`src/rtl/apb_master_arbiter_if.sv`:
```
// apb_master_arbiter_if: requester handshake, response and APB master signals of the arbiter
interface apb_master_arbiter_if #(
  parameter int NUM_REQ = 2,
  parameter int ADDR_WIDTH = 10,
  parameter int DATA_WIDTH = 32
) ();
  logic [NUM_REQ-1:0] req_valid;
  logic [NUM_REQ-1:0] req_ready;
  logic [NUM_REQ*ADDR_WIDTH-1:0] req_addr;
  logic [NUM_REQ-1:0] req_write;
  logic [NUM_REQ*DATA_WIDTH-1:0] req_wdata;
  logic [NUM_REQ-1:0] rsp_valid;
  logic [DATA_WIDTH-1:0] rsp_rdata;
  logic rsp_slverr;
  logic psel;
  logic penable;
  logic pwrite;
  logic [ADDR_WIDTH-1:0] paddr;
  logic [DATA_WIDTH-1:0] pwdata;
  logic pready;
  logic pslverr;
  logic [DATA_WIDTH-1:0] prdata;
  logic busy;
  modport master (
    input req_valid, req_addr, req_write, req_wdata, pready, pslverr, prdata,
    output req_ready, rsp_valid, rsp_rdata, rsp_slverr, psel, penable, pwrite, paddr, pwdata, busy
  );
  modport slave (
    output req_valid, req_addr, req_write, req_wdata, pready, pslverr, prdata,
    input req_ready, rsp_valid, rsp_rdata, rsp_slverr, psel, penable, pwrite, paddr, pwdata, busy
  );
endinterface

```
`src/rtl/apb_master_arbiter.sv`:
```
// apb_master_arbiter: round-robin arbiter sequencing NUM_REQ requesters onto one APB bus
module apb_master_arbiter #(
  parameter int NUM_REQ = 2,
  parameter int TIMEOUT = 16,
  parameter int ADDR_WIDTH = 10,
  parameter int DATA_WIDTH = 32
) (
  input logic pclk,
  input logic preset,
  apb_master_arbiter_if.master bus
);
  localparam int IW = $clog2(NUM_REQ);
  localparam int CW = TIMEOUT > 0 ? $clog2(TIMEOUT + 1) : 1;
  typedef enum logic [1:0] {IDLE, SETUP, ACCESS} apb_state_t;
  apb_state_t state, state_nxt;
  logic [IW-1:0] rr_ptr, owner, g, g_nxt;
  logic [CW-1:0] cnt;
  logic [ADDR_WIDTH-1:0] g_addr;
  logic g_write;
  logic [DATA_WIDTH-1:0] g_wdata;
  logic arb_en, grant, done, timeout;
  assign done = state == ACCESS && bus.pready;
  assign timeout = TIMEOUT != 0 && state == ACCESS && !bus.pready && cnt == CW'(TIMEOUT - 1);
  assign arb_en = state == IDLE || done;
  assign grant = arb_en && |bus.req_valid && !preset;
  assign g_nxt = g == IW'(NUM_REQ - 1) ? '0 : g + 1'b1;
  always_comb begin
    g = rr_ptr;
    for (int i = NUM_REQ - 1; i >= 0; i--)
      if (bus.req_valid[(int'(rr_ptr) + i) % NUM_REQ]) g = IW'((int'(rr_ptr) + i) % NUM_REQ);
    g_addr = bus.req_addr[g*ADDR_WIDTH +: ADDR_WIDTH];
    g_write = bus.req_write[g];
    g_wdata = bus.req_wdata[g*DATA_WIDTH +: DATA_WIDTH];
  end
  always_comb begin
    state_nxt = state == SETUP ? ACCESS : arb_en ? (grant ? SETUP : IDLE) : timeout ? IDLE : state;
    bus.req_ready = grant ? NUM_REQ'(1) << g : '0;
    bus.psel = state != IDLE;
    bus.penable = state == ACCESS;
    bus.busy = state != IDLE;
  end
  always_ff @(posedge pclk or posedge preset)
    if (preset) begin
      state <= IDLE;
      rr_ptr <= '0;
      owner <= '0;
      cnt <= '0;
      bus.paddr <= '0;
      bus.pwrite <= 1'b0;
      bus.pwdata <= '0;
      bus.rsp_valid <= '0;
      bus.rsp_rdata <= '0;
      bus.rsp_slverr <= 1'b0;
    end else begin
      state <= state_nxt;
      cnt <= state == SETUP ? '0 : state == ACCESS && !bus.pready ? cnt + 1'b1 : cnt;
      bus.rsp_valid <= done || timeout ? NUM_REQ'(1) << owner : '0;
      bus.rsp_rdata <= done && !bus.pwrite ? bus.prdata : '0;
      bus.rsp_slverr <= done ? bus.pslverr : timeout;
      if (grant) begin
        rr_ptr <= g_nxt;
        owner <= g;
        bus.paddr <= g_addr;
        bus.pwrite <= g_write;
        bus.pwdata <= g_wdata;
      end
    end
endmodule

```
`src/flat_wrapper.sv`:
```
// flat-port wrapper written by rule: the top's interface ports become plain ports
module apb_master_arbiter_flat 
#(
  parameter int NUM_REQ = 2,
  parameter int TIMEOUT = 16,
  parameter int ADDR_WIDTH = 10,
  parameter int DATA_WIDTH = 32
)
  (pclk, preset, bus_req_valid, bus_req_addr, bus_req_write, bus_req_wdata, bus_pready, bus_pslverr, bus_prdata, bus_req_ready, bus_rsp_valid, bus_rsp_rdata, bus_rsp_slverr, bus_psel, bus_penable, bus_pwrite, bus_paddr, bus_pwdata, bus_busy);
  apb_master_arbiter_if #(.NUM_REQ(NUM_REQ), .ADDR_WIDTH(ADDR_WIDTH), .DATA_WIDTH(DATA_WIDTH)) bus_i ();
  input logic pclk;
  input logic preset;
  input wire logic [$bits(bus_i.req_valid)-1:0] bus_req_valid;
  input wire logic [$bits(bus_i.req_addr)-1:0] bus_req_addr;
  input wire logic [$bits(bus_i.req_write)-1:0] bus_req_write;
  input wire logic [$bits(bus_i.req_wdata)-1:0] bus_req_wdata;
  input wire logic [$bits(bus_i.pready)-1:0] bus_pready;
  input wire logic [$bits(bus_i.pslverr)-1:0] bus_pslverr;
  input wire logic [$bits(bus_i.prdata)-1:0] bus_prdata;
  output wire logic [$bits(bus_i.req_ready)-1:0] bus_req_ready;
  output wire logic [$bits(bus_i.rsp_valid)-1:0] bus_rsp_valid;
  output wire logic [$bits(bus_i.rsp_rdata)-1:0] bus_rsp_rdata;
  output wire logic [$bits(bus_i.rsp_slverr)-1:0] bus_rsp_slverr;
  output wire logic [$bits(bus_i.psel)-1:0] bus_psel;
  output wire logic [$bits(bus_i.penable)-1:0] bus_penable;
  output wire logic [$bits(bus_i.pwrite)-1:0] bus_pwrite;
  output wire logic [$bits(bus_i.paddr)-1:0] bus_paddr;
  output wire logic [$bits(bus_i.pwdata)-1:0] bus_pwdata;
  output wire logic [$bits(bus_i.busy)-1:0] bus_busy;
  assign bus_i.req_valid = bus_req_valid;
  assign bus_i.req_addr = bus_req_addr;
  assign bus_i.req_write = bus_req_write;
  assign bus_i.req_wdata = bus_req_wdata;
  assign bus_i.pready = bus_pready;
  assign bus_i.pslverr = bus_pslverr;
  assign bus_i.prdata = bus_prdata;
  assign bus_req_ready = bus_i.req_ready;
  assign bus_rsp_valid = bus_i.rsp_valid;
  assign bus_rsp_rdata = bus_i.rsp_rdata;
  assign bus_rsp_slverr = bus_i.rsp_slverr;
  assign bus_psel = bus_i.psel;
  assign bus_penable = bus_i.penable;
  assign bus_pwrite = bus_i.pwrite;
  assign bus_paddr = bus_i.paddr;
  assign bus_pwdata = bus_i.pwdata;
  assign bus_busy = bus_i.busy;
  apb_master_arbiter #(.NUM_REQ(NUM_REQ), .TIMEOUT(TIMEOUT), .ADDR_WIDTH(ADDR_WIDTH), .DATA_WIDTH(DATA_WIDTH)) u_core (.pclk(pclk), .preset(preset), .bus(bus_i));
endmodule
```
`config.mk`:
```
export PLATFORM = ihp-sg13g2
export DESIGN_NAME = apb_master_arbiter_flat
export DESIGN_NICKNAME = d
export VERILOG_FILES = /design/src/rtl/apb_master_arbiter_if.sv /design/src/rtl/apb_master_arbiter.sv /design/src/flat_wrapper.sv
export SDC_FILE = /design/constraint.sdc
export NUM_CORES = 1
export LEC_CHECK = 0
export ABC_CLOCK_PERIOD_IN_PS = 2400
export BUFFER_PORTS_ARGS = -buffer_cell sg13g2_buf_2
export CORE_ASPECT_RATIO = 2
export CORE_UTILIZATION = 37
export CTS_BUF_LIST = sg13g2_buf_4
export CTS_CLUSTER_DIAMETER = 40
export CTS_CLUSTER_SIZE = 7
export DETAILED_ROUTE_END_ITERATION = 8
export PLACE_DENSITY = 0.67
export REMOVE_ABC_BUFFERS = 1
export SLEW_MARGIN = 25
export SYNTH_ARGS = -nofsm -noshare
export SYNTH_HDL_FRONTEND = slang
export SYNTH_SLANG_ARGS = --single-unit
```
`constraint.sdc`:
```
create_clock -name pclk -period 2.4 [get_ports pclk]
set_input_delay 0.24 -clock pclk [delete_from_list [all_inputs] [get_ports pclk]]
set_output_delay 0.24 -clock pclk [all_outputs]
set_load 0.1 [all_outputs]
```
### After elaboration in Yosys (flattened, before gate mapping)

Cells that the tools add are included.

| storage, ports and cells | value |
|---|---|
| register bits | 87 |
| output and inout bits | 83 |
| word-level logic and storage cells | 61 |
| input bits | 124 |

| cells by class | value |
|---|---|
| equal/unequal tests | 3 |
| shift-type cells | 4 |
| bitwise gates (word level) | 1 |
| $lt $le $gt $ge | 3 |
| add/sub/neg operators | 3 |
| multipliers | 1 |
| reductions and logical operators | 16 |
| muxes and demuxes | 20 |

Operators with widths:

| cell | number |
|---|---|
| $shiftx A64 B7 Y32 | 1 |
| $mux W32 | 1 |
| $shiftx A20 B6 Y10 | 1 |
| $mux W1 | 12 |
| $mux W2 | 5 |
| $mux W5 | 2 |
| $logic_and A1 B1 Y1 | 6 |
| $add A5 B1 Y5 const B | 1 |
| $eq A5 B4 Y1 const B | 1 |
| $lt A1 B2 Y1 const B | 2 |
| $mul A1 B3 Y4 const B | 1 |
| $reduce_bool A2 Y1 | 2 |
| $shl A1 B1 Y2 const A | 2 |
| $logic_not A1 Y1 | 3 |
| $lt A2 B3 Y1 const B | 1 |
| $reduce_bool A3 Y1 | 1 |
| $add A1 B1 Y1 const B | 2 |
| $eq A2 B1 Y1 const B | 1 |
| $eq A2 B2 Y1 const B | 1 |
| $logic_not A2 Y1 | 1 |
| $logic_or A1 B1 Y1 | 2 |
| $reduce_or A2 Y1 | 1 |
| $and A1 B1 Y1 const A | 1 |

### Depth between registers and ports, before layout

Gate-level depths: netlist (run 1).

| depth | value |
|---|---|
| word-level depth | 9 |
| depth in mapped cells | 7 |
| gate-level depth less buffers | 4 |

### Least setup slack after synthesis (run 1)

No wires, ideal clock.

| path | value |
|---|---|
| kind | input to output |
| start point | input bus_req_valid[0] |
| end point | output bus_req_ready[0] |
| data required time | 2.160 ns |
| stages | 5 |
| arrival time | 1.304 ns |
| setup slack | 0.856 ns |
| path buffers | 2 |
| path through | inv_1 a21oi_1 buf_1 buf_1 nor2b_1 |

| on the way | value |
|---|---|
| cells in the longest elaborated chain, start to end | 7 |
| elaborated cells on any way between the ends | 12 |
| those cells by class | shift (1); mux (8); reduce/logical (3) |

RTL lines:

| what | line | text |
|---|---|---|
| start, declared | flat_wrapper.sv:13 | `input wire logic [$bits(bus_i.req_valid)-1:0] bus_req_valid;` |
| $mux W1 (not written as such) (3 in a row) | apb_master_arbiter.sv:30 | `if (bus.req_valid[(int'(rr_ptr) + i) % NUM_REQ]) g = IW'((int'(rr_ptr) + i) % NUM_REQ);` |
| $mux W1 (2 in a row) | apb_master_arbiter.sv:30 |  |
| $shl A1 B1 Y2 | apb_master_arbiter.sv:37 | `bus.req_ready = grant ? NUM_REQ'(1) << g : '0;` |
| $mux W2 (*) | apb_master_arbiter.sv:37 |  |
| end, declared | flat_wrapper.sv:20 | `output wire logic [$bits(bus_i.req_ready)-1:0] bus_req_ready;` |

Every way passes the cells marked *; elsewhere a longest branch is shown, timed or not. The select of a mux whose other input is x is not followed.

### Final worst setup path (run 1)

| path | value |
|---|---|
| start point | register u_core.state[0] |
| end point | output bus_req_ready[1] |

| on the way | value |
|---|---|
| cells in the longest elaborated chain, start to end | 6 |
| elaborated cells on any way between the ends | 7 |
| those cells by class | eq/ne (1); mux (1); reduce/logical (5) |

RTL lines:

| what | line | text |
|---|---|---|
| start, declared | apb_master_arbiter.sv:15 | `apb_state_t state, state_nxt;` |
| start signal, assigned | apb_master_arbiter.sv:55 | `state <= state_nxt;` |
| $eq A2 B2 Y1 | apb_master_arbiter.sv:22 | `assign done = state == ACCESS && bus.pready;` |
| $logic_and A1 B1 Y1 | apb_master_arbiter.sv:22 |  |
| $logic_or A1 B1 Y1 (*) | apb_master_arbiter.sv:24 | `assign arb_en = state == IDLE \|\| done;` |
| $logic_and A1 B1 Y1 (*) (2 in a row) | apb_master_arbiter.sv:25 | `assign grant = arb_en && \|bus.req_valid && !preset;` |
| $mux W2 (*) | apb_master_arbiter.sv:37 |  |

Every way passes the cells marked *; elsewhere a longest branch is shown, timed or not.

==> flow_metrics.env, run 1 <==
export IMPL_run_status="finished, violations left"
export IMPL_violated_checks="max-fanout violations"
export IMPL_max_fanout_violation_count=1
export IMPL_crit_path_cell_trace="buf_1 -> nor2_1 -> nand2_1 -> buf_1 -> nor2b_1 -> buf_2"
export IMPL_gr_total_overflow=0
export IMPL_wl_metal2_um=10100
export IMPL_worstMarginPinSlew_ps=417
export IMPL_maxSlewHeadroom=0.834
export IMPL_drv_max_cap_violation_count=0
export IMPL_drtIter0Drc=222
export IMPL_synth_top_cells_by_area="sg13g2_dfrbpq_1 (65%), sg13g2_a22oi_1 (7.6%), sg13g2_o21ai_1 (6.9%)"
export IMPL_via_count=3302
export IMPL_rr_endpoint="u_core.bus.pwdata[21]"
export IMPL_synth_cell_type_count=23
export IMPL_power_density_over_cell_area_nw_per_um2=700
export IMPL_fin_setup_tns_ps=0
export IMPL_delay_of_the_slowest_cell_on_the_worst_path_ps=230
export IMPL_mapped_cells=340
export IMPL_leakagePower_nw=582
export IMPL_drc=0
export IMPL_dp_hpwl_um=14600
export IMPL_numClockSinks=87
export IMPL_crit_fanout=8
export IMPL_drive_above_1_share=0.386
export IMPL_irDropWorstVdd_mv=7.00
export IMPL_post_cts_resize_count=0
export IMPL_ys_seq_area_frac=0.648
export IMPL_worst_r2r_path_depth=7
export IMPL_pin_count=207
export IMPL_finalCriticalPeriod_ps=1660
export IMPL_final_area_um2=8800
export IMPL_post_cts_setup_buffers=0
export IMPL_max_clock_freq_mhz=602
export IMPL_clkSlewWorstSetupHoldPaths_ps=50
export IMPL_cp_common_cell="sg13g2_buf_1"
export IMPL_layout_area_overhead_vs_synth_pct=33.8
export IMPL_r2r_start="u_core.state[0]"
export IMPL_grt_setup_unrepaired="false"
export IMPL_synthFlopType="sg13g2_dfrbpq_1"
export IMPL_tritoncts="done"
export IMPL_timing_final_ws_setup_ps=738
export IMPL_cell_count_of_the_worst_hold_path=2
export IMPL_height_of_the_die_um=224
export IMPL_drt_total_wl_um=17400
export IMPL_clkLatencyLatePin_ps=300
export IMPL_synth_ff_latch_count=87
export IMPL_metal3RoutedLength_um=6820
export IMPL_cts_inserted_buffers=17
export IMPL_crit_slowest_cell="sg13g2_buf_2"
export IMPL_fp_coreArea_um2=17300
export IMPL_clockBufferDepth=2
export IMPL_number_of_global_route_vias_before_repair=3366
export IMPL_holdBufCountCts=0
export IMPL_initial_utilization=0.379
export IMPL_drt_first_pass_iters=4
export IMPL_detail_route_vias_per_cell=5.59
export IMPL_dp_cells=565
export IMPL_drtAntennaViolNets=0
export IMPL_timing_hold_worst_endpoint="u_core.bus.rsp_rdata[26]"
export IMPL_synth_warning_count=1
export IMPL_metal4_wirelength_um=438
export IMPL_dp_worst_setup_slack_ps=812
export IMPL_timing_hold_ws_ps=88.4
export IMPL_min_delay_start="bus_prdata[26]"
export IMPL_portBuffers=206
export IMPL_wl_per_cell_um=29.4
export IMPL_grt_start_max_net_pins=17
export IMPL_timing_hold_worst_class="in -> reg"
export IMPL_timing_final_setup_violations=0
export IMPL_cts_htree_levels=4
export IMPL_antenna_found_initial=0
export IMPL_cts_root_buffer="sg13g2_buf_4"
export IMPL_floorplan_rows=49
export IMPL_finish_cell_count_without_fillers=591
export IMPL_fin_worst_skew_ps=7.78
export IMPL_antenna_cells_inserted=0
export IMPL_groute_usage_overall=0.0816
export IMPL_timing_setup_critical_path_class="reg -> out"
export IMPL_cp_data_arrival_time_ps=1420
export IMPL_syn_area_um2=6580
export IMPL_worstSetupEndpointType="output port"
export IMPL_final_max_slew_viol_count=0
export IMPL_cp_required_ps=2160
export IMPL_synth_top_cell_area_share=0.648
export IMPL_grt_pass1_wl_um=25300
export IMPL_dpl_cell_area_um2=8510
export IMPL_synth_area_per_cell_um2=19.4
export IMPL_finish_net_count=708
export IMPL_final_hold_viol_count=0
export IMPL_routabilityCongestion=0.565
export IMPL_layout_worst_path_cycle_share=0.693
export IMPL_synth_top_cell_by_area="sg13g2_dfrbpq_1"
export IMPL_timing_reg2reg_setup_slack_ps=960
export IMPL_die_w_um=129
export IMPL_timing_critical_path_from_type="register"
export IMPL_die_area_um2=28900
export IMPL_num_tap_cells=0
area by class of cell:
class | instances | area, um2
Inverter | 10 | 54.4
Fill cell | 1023 | 8530
Clock buffer | 17 | 247
Timing Repair Buffer | 250 | 2190
Clock inverter | 9 | 49.0
Multi-Input combinational cell | 218 | 2000
Sequential cell | 87 | 4260
cell usage after synthesis, drive strengths merged, types with 2 or more instances:
master and instances:
dfrbpq 87, nand2 50, o21ai 50, a22oi 46, and2 35, buf 25
inv 10, nor2 8, nor2b 6, nand2b 4, nand3 4, nor3 4
a21oi 3, a21o 2, and3 2
power by group:
group / internal, mW / total (mW) / switching [mW]
sequential: 2.65 / 2.82 / 0.166
clock: 0.269 / 0.584 / 0.314
combinational: 0.533 / 2.76 / 2.22
total: 3.45 / 6.16 / 2.71
flip-flops by register name (all words and copies together), names as in the netlist:
register	cells
u_core.bus.paddr	10
u_core.bus.pwdata	32
u_core.bus.pwrite	1
u_core.bus.rsp_rdata	32
u_core.bus.rsp_slverr	1
u_core.bus.rsp_valid	2
u_core.cnt	5
u_core.owner	1
u_core.rr_ptr	1
u_core.state	2
worst max path at each step:
| stage | cells past startpoint | to | from |
|---|---|---|---|
| after floorplan | 3 | bus_req_ready[0] | preset |
| after global placement | 8 | u_core.bus.paddr[9] | bus_req_valid[0] |
| after detailed placement | 8 | u_core.bus.pwdata[2] | bus_req_valid[0] |
| after CTS | 6 | bus_req_ready[1] | u_core.state[0] |
| after global routing | 6 | bus_req_ready[1] | u_core.state[0] |
| final | 6 | bus_req_ready[1] | u_core.state[0] |
per-stage QoR:
| step | total power, mW | util |
|---|---|---|
| 2_1_floorplan | 4.92 | - |
| 3_3_place_gp | 5.57 | 0.491 |
| 3_5_place_dp | 5.61 | 0.491 |
| 4_1_cts | 6.19 | 0.508 |
| 5_1_grt | 6.38 | 0.508 |
| 6_report | 6.16 | 0.508 |
layout by cell type (no fill, tap or decap):
cell type	instances
sg13g2_a21o_1	2
sg13g2_a21oi_1	3
sg13g2_a221oi_1	1
sg13g2_a22oi_1	46
sg13g2_and2_1	35
sg13g2_and3_1	2
sg13g2_buf_1	41
sg13g2_buf_2	209
sg13g2_buf_4	17
sg13g2_dfrbpq_1	87
sg13g2_inv_1	19
sg13g2_nand2_1	50
sg13g2_nand2b_1	3
sg13g2_nand2b_2	1
sg13g2_nand3_1	4
sg13g2_nand4_1	1
sg13g2_nor2_1	8
sg13g2_nor2b_1	6
sg13g2_nor3_1	3
sg13g2_nor3_2	1
sg13g2_o21ai_1	50
sg13g2_or2_1	1
sg13g2_or4_1	1
metal layers:
layer / share of wire / track usage
Metal4: 0.025 / 0.00123
Metal3: 0.39 / 0.110
Metal5: 0 / 0
Metal2: 0.58 / 0.225
cell families (layout without fill, tap and decap cells):
logic type      count (synthesis)  count (layout)  share of synthesized area
simple gates                  116             116                      0.148
flops                          87              87                      0.648
compound gates                102             102                      0.155
buf+inv                        35             286                     0.0488
critical path: cells and delay by family, from the launching register on:
family / cells / cell delay, ps
flip-flops: 1 / 200
buffers and inverters: 3 / 550
AND/OR/NAND/NOR: 3 / 360
No activity file was read; power rests on OpenSTA's default activity.
==> inputs of run 2 (changes only) <==
Settings changed: ABC_CLOCK_PERIOD_IN_PS 2400 to 1400, PLACE_DENSITY 0.67 to 0.7.
Clock period 2.4 ns to 1.4 ns, I/O delays scaled along.
==> flow_metrics.env, run 2 (synthesis gave the netlist of run 1 again) <==
export IMPL_run_status="finished, violations left"
export IMPL_violated_checks="max-fanout violations"
export IMPL_drt_first_pass_iters=4
export IMPL_fp_coreArea_um2=17300
export IMPL_groute_usage_overall=0.0874
export IMPL_tritoncts="done"
export IMPL_dpl_cell_area_um2=8750
export IMPL_cts_inserted_buffers=17
export IMPL_clockBufferDepth=2
export IMPL_share_comb_of_total_power=0.457
export IMPL_power_density_over_cell_area_nw_per_um2=1120
export IMPL_wl_metal2_um=10800
export IMPL_drt_total_wl_um=18400
export IMPL_max_clock_freq_mhz=774
export IMPL_drv_max_cap_violation_count=0
export IMPL_dp_hpwl_um=15200
export IMPL_antenna_cells_inserted=0
export IMPL_power_net_switching_mw=4.67
export IMPL_clkLatencyLatePin_ps=290
export IMPL_final_cell_mix="sg13g2_buf_2 (210), sg13g2_dfrbpq_1 (87), sg13g2_o21ai_1 (50), sg13g2_nand2_1 (49), sg13g2_a22oi_1 (46)"
export IMPL_portBuffers=206
export IMPL_cp_required_ps=1260
export IMPL_cts_root_buffer="sg13g2_buf_4"
export IMPL_routabilityCongestion=0.586
export IMPL_power_share_sequential=0.450
export IMPL_grt_pass1_wl_um=27300
export IMPL_sw_frac_of_total=0.435
export IMPL_worstSetupEndpointType="output port"
export IMPL_layout_worst_path_cycle_share=0.923
export IMPL_crit_fanout=7
export IMPL_pin_count=207
export IMPL_grt_start_max_net_pins=17
export IMPL_finish_net_count=751
export IMPL_finish_cell_count_without_fillers=634
export IMPL_drtIter0Drc=210
export IMPL_final_max_slew_viol_count=0
export IMPL_fin_worst_skew_ps=5.54
export IMPL_timing_critical_path_from_type="register"
export IMPL_metal3RoutedLength_um=7000
export IMPL_height_of_the_die_um=224
export IMPL_drc=0
export IMPL_gr_total_overflow=0
export IMPL_drive_above_1_share=0.377
export IMPL_numClockSinks=87
export IMPL_largest_registers="u_core.bus.pwdata x32, u_core.bus.rsp_rdata x32, u_core.bus.paddr x10"
export IMPL_post_cts_setup_buffers=0
export IMPL_dp_cells=576
export IMPL_antenna_found_initial=0
export IMPL_layout_area_overhead_vs_synth_pct=45.6
export IMPL_leakagePower_nw=555
export IMPL_floorplan_rows=49
export IMPL_num_tap_cells=0
export IMPL_final_area_um2=9580
export IMPL_worstMarginPinSlew_ps=341
export IMPL_max_fanout_violation_count=1
export IMPL_final_hold_viol_count=0
export IMPL_clock_power_share=0.093
export IMPL_number_of_global_route_vias_before_repair=3674
export IMPL_final_common_cell="sg13g2_buf_2"
export IMPL_p_int_mw=6.07
export IMPL_detail_route_vias_per_cell=5.55
export IMPL_clkSlewWorstSetupHoldPaths_ps=50
export IMPL_timing_hold_worst_class="in -> reg"
export IMPL_via_count=3519
export IMPL_die_w_um=129
export IMPL_wl_per_cell_um=29.1
export IMPL_drtAntennaViolNets=0
export IMPL_irDropWorstVdd_mv=12.9
export IMPL_grt_setup_unrepaired="true"
export IMPL_timing_final_setup_violations=0
export IMPL_finalPower_mw=10.7
export IMPL_maxSlewHeadroom=0.864
export IMPL_initial_utilization=0.379
export IMPL_cp_data_arrival_time_ps=1150
export IMPL_metal4_wirelength_um=633
export IMPL_timing_setup_critical_path_class="reg -> out"
export IMPL_die_area_um2=28900
export IMPL_finalCriticalPeriod_ps=1290
export IMPL_cts_htree_levels=4
==> run 2: cell types whose count changed in the layout (fill, tap and decap cells not counted), sizes merged <==
cell,previous run,this run
dlygate4sd3,0,32
buf,267,278
==> run 2: per-layer routing <==
layer   up-vias  part of all wire  global-route usage
Metal5        -                 0                   0
Metal4        0             0.034             0.00277
Metal3      100              0.38               0.116
Metal2     1587              0.59               0.241
Metal1     1832                 -                   -
==> run 2: layout make-up <==
class | count | area (um2)
clock inverters | 9 | 49.0
flip-flops and latches | 87 | 4260
multi-input cells | 218 | 2000
repair buffers | 293 | 2960
fillers | 954 | 7760
clock buffers | 17 | 247
inverters | 10 | 54.4
==> run 2: worst max-delay path, cell delays in order, from the launching register on <==
cell	delay [ps]
sg13g2_dfrbpq_1	210
sg13g2_buf_1	160
sg13g2_inv_1	160
sg13g2_nand2_1	100
sg13g2_buf_2	230
==> run 2: metrics by stage <==
stage                util  TNS (ps)  setup WS, ps  hold WS (ps)
floorplan               -    -44510          -737           227
global placement    0.505         0           319           261
detailed placement  0.505         0           200           276
CTS                 0.552         0          53.3          22.1
global route        0.552     -13.2         -7.00          7.34
finish              0.552         0           108          29.5
==> run 2: what timing repair did <==
item                                   in CTS  in global routing
hold buffers                               32                  0
endpoints found under the hold margin      32                  0
gates resized for setup                     1                  1
setup endpoints to repair                   1                  3
==> run 2: worst paths after layout <==
path	startpoint	to	slack [ps]	cells past startpoint
max	u_core.state[0]	bus_psel	110	4
min	bus_pslverr	u_core.bus.rsp_slverr	30	3
max reg2reg	u_core.rr_ptr	u_core.bus.paddr[2]	150	6
min reg2reg	u_core.bus.pwdata[28]	u_core.bus.pwdata[28]	280	2
max in group asynchronous	preset	u_core.bus.pwdata[10]	780	5
min in group asynchronous	preset	u_core.bus.pwdata[5]	210	3
==> run 2: power groups by stage <==
stage / clock, mW / combinational, mW / sequential (mW)
2_1_floorplan: 0 / 0.979 / 7.45
3_3_place_gp: 0 / 4.80 / 4.86
3_5_place_dp: 0 / 4.87 / 4.88
4_1_cts: 1.04 / 4.93 / 4.84
5_1_grt: 1.13 / 5.13 / 4.89
6_report: 0.997 / 4.91 / 4.84
==> inputs of run 3 (changes only) <==
Settings changed: ABC_AREA from default to 1, PLACE_DENSITY 0.7 to 0.66.
==> flow_metrics.env, run 3 <==
export IMPL_height_of_the_die_um=246
export IMPL_grt_start_max_net_pins=17
export IMPL_clkSlewWorstSetupHoldPaths_ps=50
export IMPL_final_hold_viol_count=0
export IMPL_finish_cell_count_without_fillers=759
export IMPL_number_of_global_route_vias_before_repair=4129
export IMPL_mapped_cells=466
export IMPL_initial_utilization=0.377
export IMPL_drtIter0Drc=197
export IMPL_timing_reg2reg_setup_slack_ps=210
export IMPL_crit_fanout=7
export IMPL_cts_root_buffer="sg13g2_buf_4"
export IMPL_drt_total_wl_um=20800
export IMPL_cp_required_ps=1260
export IMPL_detail_route_vias_per_cell=5.16
export IMPL_cell_count_of_the_worst_hold_path=3
export IMPL_dp_hpwl_um=17400
export IMPL_final_common_cell="sg13g2_buf_2"
export IMPL_rr_endpoint="u_core.bus.rsp_rdata[28]"
export IMPL_finalCriticalPeriod_ps=1240
export IMPL_synth_ff_latch_count=87
export IMPL_tritoncts="done"
export IMPL_drtAntennaViolNets=0
export IMPL_fin_worst_skew_ps=7.45
export IMPL_power_density_over_cell_area_nw_per_um2=490
export IMPL_gr_total_overflow=0
export IMPL_crit_slowest_cell="sg13g2_dfrbpq_1"
export IMPL_synth_top_cell_area_share=0.517
export IMPL_synthFlopType="sg13g2_dfrbpq_1"
export IMPL_run_status="finished, violations left"
export IMPL_layout_area_overhead_vs_synth_pct=31.9
export IMPL_pin_count=207
export IMPL_fin_setup_tns_ps=0
export IMPL_synth_cell_type_count=22
export IMPL_timing_setup_critical_path_class="reg -> out"
export IMPL_crit_path_cell_trace="a21oi_1 -> nand3_1 -> buf_2 -> nor2_2 -> buf_16"
export IMPL_timing_hold_worst_class="in -> reg"
export IMPL_synth_top_cells_by_area="sg13g2_dfrbpq_1 (52%), sg13g2_nand2_2 (19%), sg13g2_nand2_1 (7.9%)"
export IMPL_synth_area_per_cell_um2=17.7
export IMPL_die_area_um2=34600
export IMPL_multiInputGateArea_um2=3260
export IMPL_metal4_wirelength_um=513
export IMPL_grt_pass1_wl_um=31100
export IMPL_max_fanout_violation_count=1
export IMPL_dp_cells=698
export IMPL_num_tap_cells=0
export IMPL_die_w_um=141
export IMPL_most_instantiated_library_cell_after_synthesis="sg13g2_nand2_2"
export IMPL_routabilityCongestion=0.571
export IMPL_timing_hold_worst_endpoint="u_core.bus.rsp_slverr"
export IMPL_max_clock_freq_mhz=808
export IMPL_timing_critical_path_from_type="register"
export IMPL_r2r_start="u_core.state[1]"
export IMPL_leakagePower_nw=762
export IMPL_portBuffers=206
export IMPL_delay_of_the_slowest_cell_on_the_worst_path_ps=240
export IMPL_syn_area_um2=8240
export IMPL_clkLatencyLatePin_ps=300
export IMPL_clockBufferDepth=2
export IMPL_cts_inserted_buffers=17
export IMPL_wl_metal2_um=11800
export IMPL_fp_coreArea_um2=21900
export IMPL_antenna_cells_inserted=0
export IMPL_largest_registers="u_core.bus.pwdata x32, u_core.bus.rsp_rdata x32, u_core.bus.paddr x10"
export IMPL_final_cell_mix="sg13g2_buf_2 (213), sg13g2_nand2_2 (142), sg13g2_nand2_1 (89), sg13g2_dfrbpq_1 (87), sg13g2_nand3_1 (47)"
export IMPL_timing_final_setup_violations=0
export IMPL_synth_top_cells_by_count="sg13g2_nand2_2 (141), sg13g2_nand2_1 (90), sg13g2_dfrbpq_1 (87)"
export IMPL_floorplan_rows=55
export IMPL_cts_htree_levels=4
export IMPL_numClockSinks=87
export IMPL_violated_checks="max-fanout violations"
export IMPL_drc=0
export IMPL_grt_setup_unrepaired="false"
export IMPL_final_max_slew_viol_count=0
export IMPL_layout_worst_path_cycle_share=0.884
export IMPL_cp_data_arrival_time_ps=1100
export IMPL_worst_r2r_path_depth=6
export IMPL_irDropWorstVdd_mv=11.8
export IMPL_drt_first_pass_iters=4
export IMPL_worstSetupEndpointType="output port"
export IMPL_maxSlewHeadroom=0.899
export IMPL_layout_area_seq_um2=4260
export IMPL_groute_usage_overall=0.0828
export IMPL_drive_above_1_share=0.547
export IMPL_wl_per_cell_um=27.4
export IMPL_via_count=3916
export IMPL_synth_warning_count=1
export IMPL_drv_max_cap_violation_count=0
export IMPL_ys_seq_area_frac=0.517
export IMPL_fillers=1278
export IMPL_synth_top_cell_by_area="sg13g2_dfrbpq_1"
export IMPL_min_delay_start="bus_pslverr"
export IMPL_worstMarginPinSlew_ps=253
export IMPL_highest_layer="Metal4"
export IMPL_antenna_found_initial=0
export IMPL_finish_net_count=876
export IMPL_metal3RoutedLength_um=8530
export IMPL_timing_hold_ws_ps=43.0
run 3: cell types whose count changed after synthesis, sizes merged, moves of 2 or more:
cell / previous run / this run
and2: 35 / 1
buf: 25 / 30
a21oi: 3 / 5
a21o: 2 / 0
nand3: 4 / 47
a22oi: 46 / 0
o21ai: 50 / 5
and3: 2 / 0
inv: 10 / 13
nand2b: 4 / 2
nor2b: 6 / 33
nand2: 50 / 231
run 3: kinds of logic after synthesis:
family	count (synthesis)	synth area share
simple gates	326	0.383
flops	87	0.517
buf+inv	43	0.0883
compound gates	10	0.0110
run 3: layout make-up:
class / instances / area share
multi-input combinational: 336 / 0.300
inverter: 13 / 0.00752
sequential: 87 / 0.392
timing repair buffer: 297 / 0.273
clock buffer: 17 / 0.0227
clock inverter: 9 / 0.00451
run 3: power breakdown:
part           total, mW  internal [mW]  switching, mW
sequential          3.45           3.43         0.0276
clock               1.02          0.462          0.561
combinational      0.841          0.323          0.518
run 3: how the worst max path moves through the flow:
stage | end | cells after the start | start | slack (ps)
final | bus_req_ready[0] | 5 | u_core.state[1] | 160
after global routing | bus_req_ready[0] | 5 | u_core.state[1] | 30
after CTS | bus_req_ready[1] | 6 | u_core.rr_ptr | 10
after detailed placement | u_core.bus.rsp_rdata[25] | 6 | u_core.state[1] | 220
after global placement | u_core.state[1] | 5 | preset | 270
after floorplan | bus_req_ready[0] | 3 | preset | -2970
run 3: worst max-delay path: cells and delay by family (launching register included):
kind,cells,cell delay (ps)
AOI/OAI and AO/OA,1,100
buffers and inverters,2,260
DFF,1,240
and+or+nand+nor,2,200
run 3: what timing repair did:
item | in CTS | in global routing
pin swaps | 0 | 1
setup endpoints to repair | 1 | 2
setup buffers | 0 | 3
hold buffers | 31 | 1
gates resized for setup | 2 | 2
hold endpoints to repair | 31 | 1
gates cloned | 0 | 0
run 3: metrics by stage:
stage          power (mW)  worst slack, ps  instance area [um2]   util
4_1_cts              5.35             14.0                10800  0.495
3_3_place_gp         4.27              265                10000  0.458
3_5_place_dp         4.28              222                10000  0.458
5_1_grt              5.50             28.8                10900  0.497
6_report             5.32              162                10900  0.497
2_1_floorplan        4.01            -2970                 7590      -
run 3: layer usage:
layer   vias to the layer above  global-route usage
Metal5                        -                   0
Metal4                        0                   0
Metal3                       71               0.118
Metal2                     1754               0.224
Metal1                     2091                   -
